--- src/rtl/dcache_ctrl_wb.sv ---
// Write-back, write-allocate L1 data cache controller: stalls on a miss, writes back a dirty victim,
// refills the block and replays the held request. Define DCACHE_PERF_CNT_EN to add perf counters.
module dcache_ctrl_wb #(
  parameter int unsigned ADDR_W      = 32,
  parameter int unsigned WORD_BYTES  = 4,
  parameter int unsigned BLOCK_WORDS = 4,
  localparam int unsigned BLOCK_BYTES = WORD_BYTES * BLOCK_WORDS,
  localparam int unsigned BLOCK_BITS  = 8 * BLOCK_BYTES,
  localparam int unsigned OFF_W       = $clog2(BLOCK_BYTES),
  localparam int unsigned BADDR_W     = ADDR_W - OFF_W,
  localparam int unsigned WORD_W      = 8 * WORD_BYTES
) (
  input  logic                   clock,
  input  logic                   reset,
  input  logic                   ren,
  input  logic                   wen,
  input  logic [ADDR_W-1:0]      addr,
  input  logic [WORD_BYTES-1:0]  byteSelectVector,
  input  logic [WORD_W-1:0]      din,
  output logic                   stall,
  output logic [WORD_W-1:0]      dout,
  input  logic                   cacheHit,
  input  logic                   cacheDirtyBit,
  input  logic [BADDR_W-1:0]     cacheVictimBAddr,
  input  logic [BLOCK_BITS-1:0]  cacheDout,
  output logic                   cacheEn,
  output logic                   cacheWen,
  output logic                   cacheFullBlockWen,
  output logic                   cacheSetDirty,
  output logic [BLOCK_BYTES-1:0] cacheBytesAccess,
  output logic [BLOCK_BITS-1:0]  cacheDin,
  output logic                   memRen,
  output logic                   memWen,
  output logic [BADDR_W-1:0]     memBlockAddr,
  output logic [BLOCK_BITS-1:0]  memDin,
  input  logic                   memReadReady,
  input  logic                   memWriteDone,
  input  logic [BLOCK_BITS-1:0]  memDout
`ifdef DCACHE_PERF_CNT_EN
  ,
  output logic [31:0]            perfHits,
  output logic [31:0]            perfMisses,
  output logic [31:0]            perfWritebacks
`endif
);

  localparam int unsigned WOFF_W = $clog2(WORD_BYTES);
  localparam int unsigned IDX_W  = (BLOCK_WORDS > 1) ? $clog2(BLOCK_WORDS) : 1;

  typedef enum logic [1:0] {StIdle, StWriteback, StMemread, StFill} state_e;

  state_e                state_q;
  logic [BADDR_W-1:0]    req_baddr_q;
  logic [BADDR_W-1:0]    victim_baddr_q;
  logic [BLOCK_BITS-1:0] victim_data_q;
  logic [BLOCK_BITS-1:0] fill_data_q;

  logic                   req;
  logic [IDX_W-1:0]       word_idx;
  logic [WORD_W-1:0]      hit_word;
  logic [BLOCK_BYTES-1:0] hit_mask;

  // A request seen while reset is held must not drive the array or stall.
  assign req = (ren | wen) & ~reset;

  if (BLOCK_WORDS > 1) begin : g_word_idx
    assign word_idx = addr[OFF_W-1:WOFF_W];
  end else begin : g_word_idx_single
    assign word_idx = '0;
  end

  assign hit_word = cacheDout[WORD_W*word_idx +: WORD_W];
  assign hit_mask = BLOCK_BYTES'(byteSelectVector) << (WORD_BYTES * word_idx);

  always_comb begin
    stall             = 1'b0;
    dout              = '0;
    cacheEn           = 1'b0;
    cacheWen          = 1'b0;
    cacheFullBlockWen = 1'b0;
    cacheSetDirty     = 1'b0;
    cacheBytesAccess  = '0;
    cacheDin          = '0;
    memRen            = 1'b0;
    memWen            = 1'b0;
    memBlockAddr      = '0;
    memDin            = '0;
    case (state_q)
      StIdle: begin
        if (req) begin
          if (cacheHit) begin
            cacheEn = 1'b1;
            if (wen) begin
              cacheWen         = 1'b1;
              cacheSetDirty    = 1'b1;
              cacheBytesAccess = hit_mask;
              cacheDin         = {BLOCK_WORDS{din}};
            end else begin
              dout = hit_word;
            end
          end else begin
            stall = 1'b1;
          end
        end
      end
      StWriteback: begin
        stall        = 1'b1;
        memWen       = 1'b1;
        memBlockAddr = victim_baddr_q;
        memDin       = victim_data_q;
      end
      StMemread: begin
        stall        = 1'b1;
        memRen       = 1'b1;
        memBlockAddr = req_baddr_q;
      end
      StFill: begin
        stall             = 1'b1;
        cacheEn           = 1'b1;
        cacheWen          = 1'b1;
        cacheFullBlockWen = 1'b1;
        cacheBytesAccess  = '1;
        cacheDin          = fill_data_q;
      end
      default: ;
    endcase
  end

  always_ff @(posedge clock) begin
    if (reset) begin
      state_q        <= StIdle;
      req_baddr_q    <= '0;
      victim_baddr_q <= '0;
      victim_data_q  <= '0;
      fill_data_q    <= '0;
    end else begin
      case (state_q)
        StIdle: begin
          if (req && !cacheHit) begin
            req_baddr_q    <= addr[ADDR_W-1:OFF_W];
            victim_baddr_q <= cacheVictimBAddr;
            victim_data_q  <= cacheDout;
            state_q        <= cacheDirtyBit ? StWriteback : StMemread;
          end
        end
        StWriteback: if (memWriteDone) state_q <= StMemread;
        StMemread: begin
          if (memReadReady) begin
            fill_data_q <= memDout;
            state_q     <= StFill;
          end
        end
        StFill:  state_q <= StIdle;
        default: state_q <= StIdle;
      endcase
    end
  end

`ifdef DCACHE_PERF_CNT_EN
  // Replay flag keeps the post-refill hit out of the hit count.
  logic replay_q;

  always_ff @(posedge clock) begin
    if (reset) begin
      perfHits       <= '0;
      perfMisses     <= '0;
      perfWritebacks <= '0;
      replay_q       <= 1'b0;
    end else begin
      if (state_q == StIdle) begin
        replay_q <= 1'b0;
        if (req && cacheHit && !replay_q) perfHits <= perfHits + 32'd1;
        if (req && !cacheHit) perfMisses <= perfMisses + 32'd1;
      end
      if (state_q == StWriteback && memWriteDone) perfWritebacks <= perfWritebacks + 32'd1;
      if (state_q == StFill) replay_q <= 1'b1;
    end
  end
`endif

endmodule

--- config.mk ---
export PLATFORM = ihp-sg13g2
export DESIGN_NAME = dcache_ctrl_wb
export DESIGN_NICKNAME = d
export VERILOG_FILES = /design/src/rtl/dcache_ctrl_wb.sv
export SDC_FILE = /design/constraint.sdc
export NUM_CORES = 1
export LEC_CHECK = 0
export ABC_AREA = 1
export BUFFER_PORTS_ARGS = -buffer_cell sg13g2_buf_2
export CAP_MARGIN = 40
export CORE_UTILIZATION = 55
export CTS_CLUSTER_DIAMETER = 40
export DETAILED_ROUTE_END_ITERATION = 10
export PLACE_DENSITY = 0.84
export SYNTH_ARGS = -nofsm -noshare
export SYNTH_HDL_FRONTEND = slang
export SYNTH_SLANG_ARGS = --single-unit
--- constraint.sdc ---
create_clock -name clock -period 3 [get_ports clock]
set_input_delay 0.6 -clock clock [delete_from_list [all_inputs] [get_ports clock]]
set_output_delay 0.6 -clock clock [all_outputs]
set_load 0.005 [all_outputs]
==> results.ini, run 1 <==
[floorplanning]
die_h_um = 284
fp.dieW_um = 284
n_tap_cell = 0
core-area_um2 = 61000
start_util = 0.558
ios = 699
num_rows = 65
dieArea_um2 = 80500

[clock_tree]
ctsResizeCount = 0
tritoncts = built
htreeDepth = 4
cts-buffers-inserted = 84
cts.clk_slew.worst_paths_ns = 0.02
hold_buffers = 0
cts.sinks = 314
clock_path_buffers = 3
clock_latency_ns = 0.40
cts-root-buf = buf_8
cts_setup_buffers = 0

[power_and_ir_drop]
power_density_nw_per_um2 = 359
swShare = 0.243
p_leak_nw = 1280
internal-power_w = 0.0127
seq_power_share = 0.418
irDropWorstVdd_mv = 9.94
power.switching_w = 0.00408
combPwrFrac = 0.174
clkPwrFrac = 0.407

[timing]
finalCriticalPeriod_ns = 2.58
fmaxAchievable_mhz = 387
worst_slew_pin_slew_ns = 0.350
finalCritPeriodShare = 0.861
slew_headroom = 0.860
tns_ns = 0
rsz0062_at_grt = no
slew_viol_final = 0
finClkSkew_ns = 0.0123
final_hold_viol_count = 0
finalWorstSetupSlack_ns = 0.418
drv_fanout = 1
setup_violations = 0

[critical_path]
cp_max_fo = 8
max_stage_delay_ns = 0.29
critPathLaunchType = flip-flop
cpMaxStageDelayCell = buf_1
path_class = reg2out
cp.arrival_ns = 1.98
required_ns = 2.40
crit_chain = inv_1 > nand2_1 > nor2_2 > nand2_2 > nor2_2 > buf_1 > nand2_2 > o21ai_1 > buf_2
path_delay_family = simple AND/OR/NAND/NOR gates
crit_buf_inv = 3
cp-end-kind = primary output

[detailed_routing]
drt-vias-per-instance = 5.77
first_iter_violations = 1781
firstDrtPassIters = 5
wirelength_um = 105000
wl_per_cell_um = 29.9
ant_nets = 0
wl_metal4_um = 8770
vias = 20300
drcViolationCount = 0
drt-metal2-wl_um = 49900
wl_metal3_um = 46100

[finish]
syn2layout_area_growth_pct = 37.6
diodes = 0
drive_gt1_frac = 0.322
seq_area_um2 = 15400
fill_cells = 2516
multi_input_area_um2 = 13900
layout.nets = 3827
fin_util = 0.768

[logic_synthesis]
ys_types = 24
synthTopCellsByArea = dfrbpq_1 45%, o21ai_1 8.9%, nor3_2 7.7%
yosysTopAreaCell = dfrbpq_1
syn_area_um2 = 34000
synth-seq-cells = 314
yosysSeqAreaShare = 0.452
synth_warnings = 1
syn-instance-count = 2286
avgSynthCellArea_um2 = 14.9
synth_top_cell_area_share = 0.452

[global_route]
grt_pass1_wl_um = 151000
grt_pass1_vias = 19800
grt_max_degree = 17
gr-usage-all-layers = 0.164
grt_antenna_before_repair = 0
overflow = 0

[placement]
post-dp-hpwl_um = 83800
gp_congestion = 0.647
io_buffer_count = 696
post-place-ws_ns = 0.551

[hold_path]
hp-class = reg2reg

[job]
maxCapViolations = 0

[status]
violations = max-fanout violations
outcome = complete, but fails checks

==> cell usage after synthesis <==
cell	count
nor3_2	160
buf_8	21
nor2_1	121
a21oi_1	163
inv_4	1
inv_2	1
nor2b_2	1
buf_2	43
a22oi_1	32
nand2b_1	32
buf_1	88
inv_8	1
nand2_2	34
o21ai_1	333
nand3_1	11
nor2_2	103
buf_4	28
nand2_1	80
dfrbpq_1	314
nor2b_1	129
nor3_1	208
inv_1	363
tiehi	1
buf_16	18
==> worst register-to-register path, delay by kind of cell, from the launching register on <==
kind	cells	stage delay, ns
buf+inv	6	1.06
flops	1	0.20
simple gates	3	0.39
==> per-stage QoR <==
step	instances	hold WS, ns	total power (W)	instance area [um2]
floorplan	2599	0.283	0.00901	36300
global placement	3381	0.292	0.00971	41900
detailed placement	3381	0.294	0.00984	41900
CTS	3522	0.301	0.0167	46800
global route	3522	0.314	0.0173	46800
finish	3522	0.301	0.0168	46800
==> power by group through the flow <==
stage                     Clock, W  Sequential, W  Combinational (W)
after floorplan                  0        0.00693            0.00208
final                      0.00684        0.00702            0.00293
after global placement           0        0.00702            0.00269
after CTS                  0.00683        0.00702            0.00287
after global routing       0.00704        0.00707            0.00319
after detailed placement         0        0.00705            0.00279
==> metal layers <==
metal,GRT usage,up-vias,part of all wire
Metal2,0.397,9420,0.47
Metal1,-,9731,-
Metal5,0.00137,-,0.0044
Metal4,0.0211,37,0.083
Metal3,0.254,1131,0.44
==> path summary, 6_finish.rpt <==
check | from | end | slack (ns) | depth (start not counted)
worst max-delay path | state_q[0] | cacheDin[40] | 0.42 | 9
worst min-delay path | victim_data_q[50] | victim_data_q[50] | 0.30 | 2
worst max register to register | state_q[0] | victim_data_q[67] | 1.19 | 9
worst min register to register | victim_data_q[50] | victim_data_q[50] | 0.30 | 2
==> sequential cells by signal, summed over array words and instances, names as in the netlist <==
signal,flops
state_q,2
fill_data_q,128
req_baddr_q,28
victim_baddr_q,28
victim_data_q,128
==> cell type report <==
cell class | count | share of cell area
Clock buffer | 106 | 0.0985
Clock inverter | 35 | 0.00577
Inverter | 366 | 0.0430
Multi-Input combinational cell | 1407 | 0.296
Sequential cell | 314 | 0.329
Tie cell | 314 | 0.0487
Timing Repair Buffer | 980 | 0.179
==> cell families after synthesis <==
logic type / after synthesis / synth area share
AO/OA/AOI/OAI: 528 / 0.142
buffers and inverters: 564 / 0.140
flip-flops: 314 / 0.452
other: 1 / 0.000213
AND/OR/NAND/NOR: 879 / 0.265
==> layout by cell type (no fill, tap or decap) <==
cell,count
a21oi_1,163
a22oi_1,32
buf_1,278
buf_16,97
buf_2,702
buf_8,9
dfrbpq_1,314
inv_1,374
inv_2,15
inv_4,11
inv_8,1
nand2_1,80
nand2_2,34
nand2b_1,32
nand3_1,11
nor2_1,121
nor2_2,103
nor2b_1,129
nor2b_2,1
nor3_1,208
nor3_2,160
o21ai_1,333
tiehi,314
(Power assumes the default switching activity.)
==> inputs of run 2 (changes only) <==
PLACE_DENSITY = unset   (was 0.84)
PLACE_DENSITY_LB_ADDON = 0.12   (was unset)
SLEW_MARGIN = 20   (was unset)
==> run 2 against run 1 <==
Effect of this change: sequential power is essentially flat; first-iteration DRC count shrank 23%; largest power group is now clock; worst setup slack lost 0.016 ns; register-to-register slack lost 0.29 ns; highest routed layer unchanged; power grew 1.9%; routed wire length shrank 5.4%; clock skew shrank 0.0024 ns; via count shrank 4.1%; critical path depth grew 2; non-clock buffer count grew 3; the run still ends with max-fanout violations unresolved; final area grew 0.69%.
==> results.ini, run 2 (same netlist as run 1, synthesis figures left out) <==
[critical_path]
r2r_end = victim_baddr_q[16]
r2r_start = state_q[0]
critPathLaunchType = input pin
cp-end-kind = primary output
cp.arrival_ns = 2.00
reg2regPathDepth = 11
required_ns = 2.40
path_class = in2out
cp_max_fo = 8
r2r_slack_ns = 0.90

[detailed_routing]
first_iter_violations = 1376
vias = 19500
firstDrtPassIters = 5
wl_metal3_um = 44700
wl_per_cell_um = 28.2
drt-vias-per-instance = 5.53
drcViolationCount = 0
wirelength_um = 99600
ant_nets = 0
wl_metal4_um = 6480
drt-metal2-wl_um = 48400

[clock_tree]
cts.clk_slew.worst_paths_ns = 0.02
tritoncts = built
cts_setup_buffers = 0
htreeDepth = 4
cts-root-buf = buf_8
cts-buffers-inserted = 83
clock_latency_ns = 0.40
cts.sinks = 314
clock_path_buffers = 3
hold_buffers = 0
ctsResizeCount = 0

[power_and_ir_drop]
combPwrFrac = 0.168
irDropWorstVdd_mv = 10.0
p_total_w = 0.0171
seq_power_share = 0.409
clkPwrFrac = 0.423
p_leak_nw = 1230
power.switching_w = 0.00401
swShare = 0.234
power_density_nw_per_um2 = 363
internal-power_w = 0.0131

[status]
outcome = complete, but fails checks
violations = max-fanout violations

[global_route]
grt_pass1_wl_um = 144000
grt_util_metal4 = 0.0183
grt_use_metal2 = 0.371
grt_max_degree = 17
overflow = 0
grt_antenna_before_repair = 0
grt_pass1_vias = 19600
grtUsagemetal3 = 0.249
busiest_layer = Metal2
gr-usage-all-layers = 0.156

[hold_path]
whs_endpoint = victim_data_q[98]
min_delay_path_depth = 2
min_from = victim_data_q[98]
hp-class = reg2reg

[floorplanning]
fp.dieW_um = 284
n_tap_cell = 0
ios = 699
start_util = 0.558
core-area_um2 = 61000
dieArea_um2 = 80500
num_rows = 65
die_h_um = 284

[timing]
finalCriticalPeriod_ns = 2.60
fmaxAchievable_mhz = 385
slew_viol_final = 0
finalCritPeriodShare = 0.866
rsz0062_at_grt = no
tns_ns = 0
finClkSkew_ns = 0.00986
drv_fanout = 1
final_hold_viol_count = 0
setup_violations = 0
worst_slew_pin_slew_ns = 0.497
slew_headroom = 0.802

[job]
maxCapViolations = 0

[finish]
syn2layout_area_growth_pct = 38.6
layout.nets = 3829
diodes = 0
mostFrequentLayoutCells = 701 x buf_2, 373 x inv_1, 333 x o21ai_1, 314 x dfrbpq_1, 314 x tiehi
drive_gt1_frac = 0.322
final_common_cell = buf_2
top_regs = fill_data_q: 128 flops, victim_data_q: 128 flops

[placement]
gp_congestion = 0.631
post-dp-hpwl_um = 81800
io_buffer_count = 696

[run 2: power groups by stage]
stage	clock, W	sequential (W)	combinational, W
floorplan	0	0.00693	0.00208
global placement	0	0.00702	0.00272
detailed placement	0	0.00704	0.00279
CTS	0.00725	0.00700	0.00283
global route	0.00744	0.00706	0.00316
finish	0.00723	0.00701	0.00288
[run 2: final cells by class]
class / instances / area [um2]
Clock buffer: 117 / 5000
Tie cell: 314 / 2280
Timing Repair Buffer: 983 / 8410
Multi-Input combinational cell: 1407 / 13900
Sequential cell: 314 / 15400
Inverter: 366 / 2010
Fill cell: 2656 / 13800
Clock inverter: 26 / 185
[run 2: through the flow]
step,cell area [um2],hold WS (ns),std cells,setup slack (ns),utilization
4_1_cts,47100,0.305,3527,0.406,0.773
5_1_grt,47100,0.313,3527,0.265,0.773
2_1_floorplan,36300,0.283,2599,1.15,-
3_3_place_gp,42000,0.292,3384,0.450,0.688
6_report,47100,0.303,3527,0.402,0.773
3_5_place_dp,42000,0.297,3384,0.429,0.688
[run 2: how the worst max path moves through the flow]
stage,startpoint,to,slack (ns),cells past startpoint
6_report,reset,cacheBytesAccess[8],0.40,11
5_1_grt,state_q[0],cacheBytesAccess[11],0.26,11
4_1_cts,state_q[0],cacheBytesAccess[8],0.41,11
3_5_place_dp,reset,cacheBytesAccess[8],0.43,11
3_3_place_gp,reset,cacheBytesAccess[0],0.45,11
2_1_floorplan,reset,cacheBytesAccess[13],1.15,9
[run 2: critical path: stages]
cell     delay (ns)
buf_2          0.12
inv_4          0.04
nor2b_2        0.13
nand2_2        0.08
nor2_2         0.27
buf_2          0.20
inv_8          0.03
buf_1          0.13
buf_1          0.16
o21ai_1        0.12
buf_2          0.10
[run 2: metal layers]
layer | vias to the layer above | share of wire
Metal2 | 9014 | 0.49
Metal3 | 726 | 0.45
Metal5 | - | 0.00067
Metal4 | 7 | 0.065
Metal1 | 9744 | -
==> inputs of run 3 (changes only) <==
PLACE_DENSITY_LB_ADDON = 0.2   (was 0.12)
SLEW_MARGIN = 30   (was 20)
==> run 3 against run 2 <==
Effect of this change: first-iteration DRC count is 8.9% higher; the run still ends with max-fanout violations unresolved; final area up 0.39%; power is 0.55% higher; combinational power hardly changed; routed wire length increased by 1.0%.
==> results.ini, run 3 (same netlist as run 1, synthesis figures left out) <==
[timing]
drv_fanout = 1
slew_headroom = 0.796
setup_violations = 0
rsz0062_at_grt = no
tns_ns = 0
finalCriticalPeriod_ns = 2.49
finalCritPeriodShare = 0.830
fmaxAchievable_mhz = 402
final_hold_viol_count = 0
worst_slew_pin_slew_ns = 0.512
slew_viol_final = 0
finClkSkew_ns = 0.0117

[status]
outcome = complete, but fails checks
violations = max-fanout violations

[power_and_ir_drop]
p_leak_nw = 1250
irDropWorstVdd_mv = 21.4
power_density_nw_per_um2 = 364

[floorplanning]
dieArea_um2 = 80500
core-area_um2 = 61000
die_h_um = 284
n_tap_cell = 0
num_rows = 65
fp.dieW_um = 284
ios = 699
start_util = 0.558

[finish]
instances_no_fill = 3541
diodes = 0
fin_util = 0.776
syn2layout_area_growth_pct = 39.1
seq_area_um2 = 15400
final_common_cell = buf_2
mostFrequentLayoutCells = 707 x buf_2, 377 x inv_1, 333 x o21ai_1, 314 x dfrbpq_1, 314 x tiehi
layout.nets = 3844
fill_cells = 2540
drive_gt1_frac = 0.325
top_regs = fill_data_q: 128 flops, victim_data_q: 128 flops
multi_input_area_um2 = 13900

[detailed_routing]
drt-vias-per-instance = 5.57
first_iter_violations = 1498
vias = 19700
wl_per_cell_um = 28.4
firstDrtPassIters = 5
wirelength_um = 101000
ant_nets = 0
drcViolationCount = 0

[critical_path]
cp-end-kind = primary output
required_ns = 2.40
crit_start = state_q[1]
cp_max_fo = 8
r2r_start = state_q[1]
path_class = reg2out
cp.arrival_ns = 1.89
critPathLaunchType = flip-flop

[job]
maxCapViolations = 0

[clock_tree]
ctsResizeCount = 0
tritoncts = built
hold_buffers = 0
clock_path_buffers = 3
cts.sinks = 314
cts-root-buf = buf_8
htreeDepth = 4
cts_setup_buffers = 0
cts-buffers-inserted = 94
cts.clk_slew.worst_paths_ns = 0.02
clock_latency_ns = 0.40

[global_route]
grt_pass1_vias = 19400
grt_max_degree = 17
overflow = 0
gr-usage-all-layers = 0.157
grt_pass1_wl_um = 145000
grt_antenna_before_repair = 0

[placement]
dp.cells = 3388
post-dp-hpwl_um = 81700
io_buffer_count = 696
gp_congestion = 0.627

[hold_path]
min_from = victim_data_q[64]
hp-class = reg2reg

==> run 3: cell count changes in the layout (fill, tap and decap cells not counted), sizes merged <==
cell	delta
inv	+11
buf	+3
==> run 3: area by class of cell <==
| class | count | share of cell area |
|---|---|---|
| multi-input cells | 1407 | 0.293 |
| flip-flops and latches | 314 | 0.325 |
| tie cells | 314 | 0.0482 |
| clock inverters | 37 | 0.00598 |
| inverters | 366 | 0.0425 |
| repair buffers | 987 | 0.179 |
| clock buffers | 116 | 0.106 |
==> run 3: where the power goes <==
group | total, W | internal [W] | switching, W
clock network | 0.00730 | 0.00537 | 0.00193
registers | 0.00700 | 0.00671 | 0.000291
logic | 0.00291 | 0.00107 | 0.00184
total | 0.0172 | 0.0132 | 0.00406
==> run 3: per-stage QoR <==
step	worst slack [ns]	power [W]	area [um2]	hold slack (ns)
4_1_cts	0.467	0.0172	47300	0.302
3_5_place_dp	0.561	0.00983	42000	0.295
5_1_grt	0.326	0.0178	47300	0.316
3_3_place_gp	0.601	0.00973	42000	0.293
6_report	0.510	0.0172	47300	0.303
2_1_floorplan	1.15	0.00901	36300	0.283
==> run 3: path summary, 6_finish.rpt <==
check | end | slack [ns] | cells past startpoint
setup / recovery | cacheDin[58] | 0.51 | 10
hold / removal | victim_data_q[64] | 0.30 | 2
setup reg to reg | victim_data_q[0] | 1.23 | 9
hold reg to reg | victim_data_q[64] | 0.30 | 2
==> run 3: critical path, stage by stage (launching register included) <==
cell and delay (ns):
dfrbpq_1 0.20, inv_2 0.05, nand2_1 0.17, nor2_2 0.10, nand2_2 0.07, nor2_2 0.24
buf_8 0.17, buf_1 0.18, nand2_2 0.11, o21ai_1 0.07, buf_2 0.11
==> run 3: metal layers <==
layer	vias to the layer above	global-route usage	routed length, um
Metal1	9752	-	-
Metal2	9110	0.381	48700
Metal3	840	0.249	44900
Metal4	24	0.0116	6870
Metal5	-	0	167
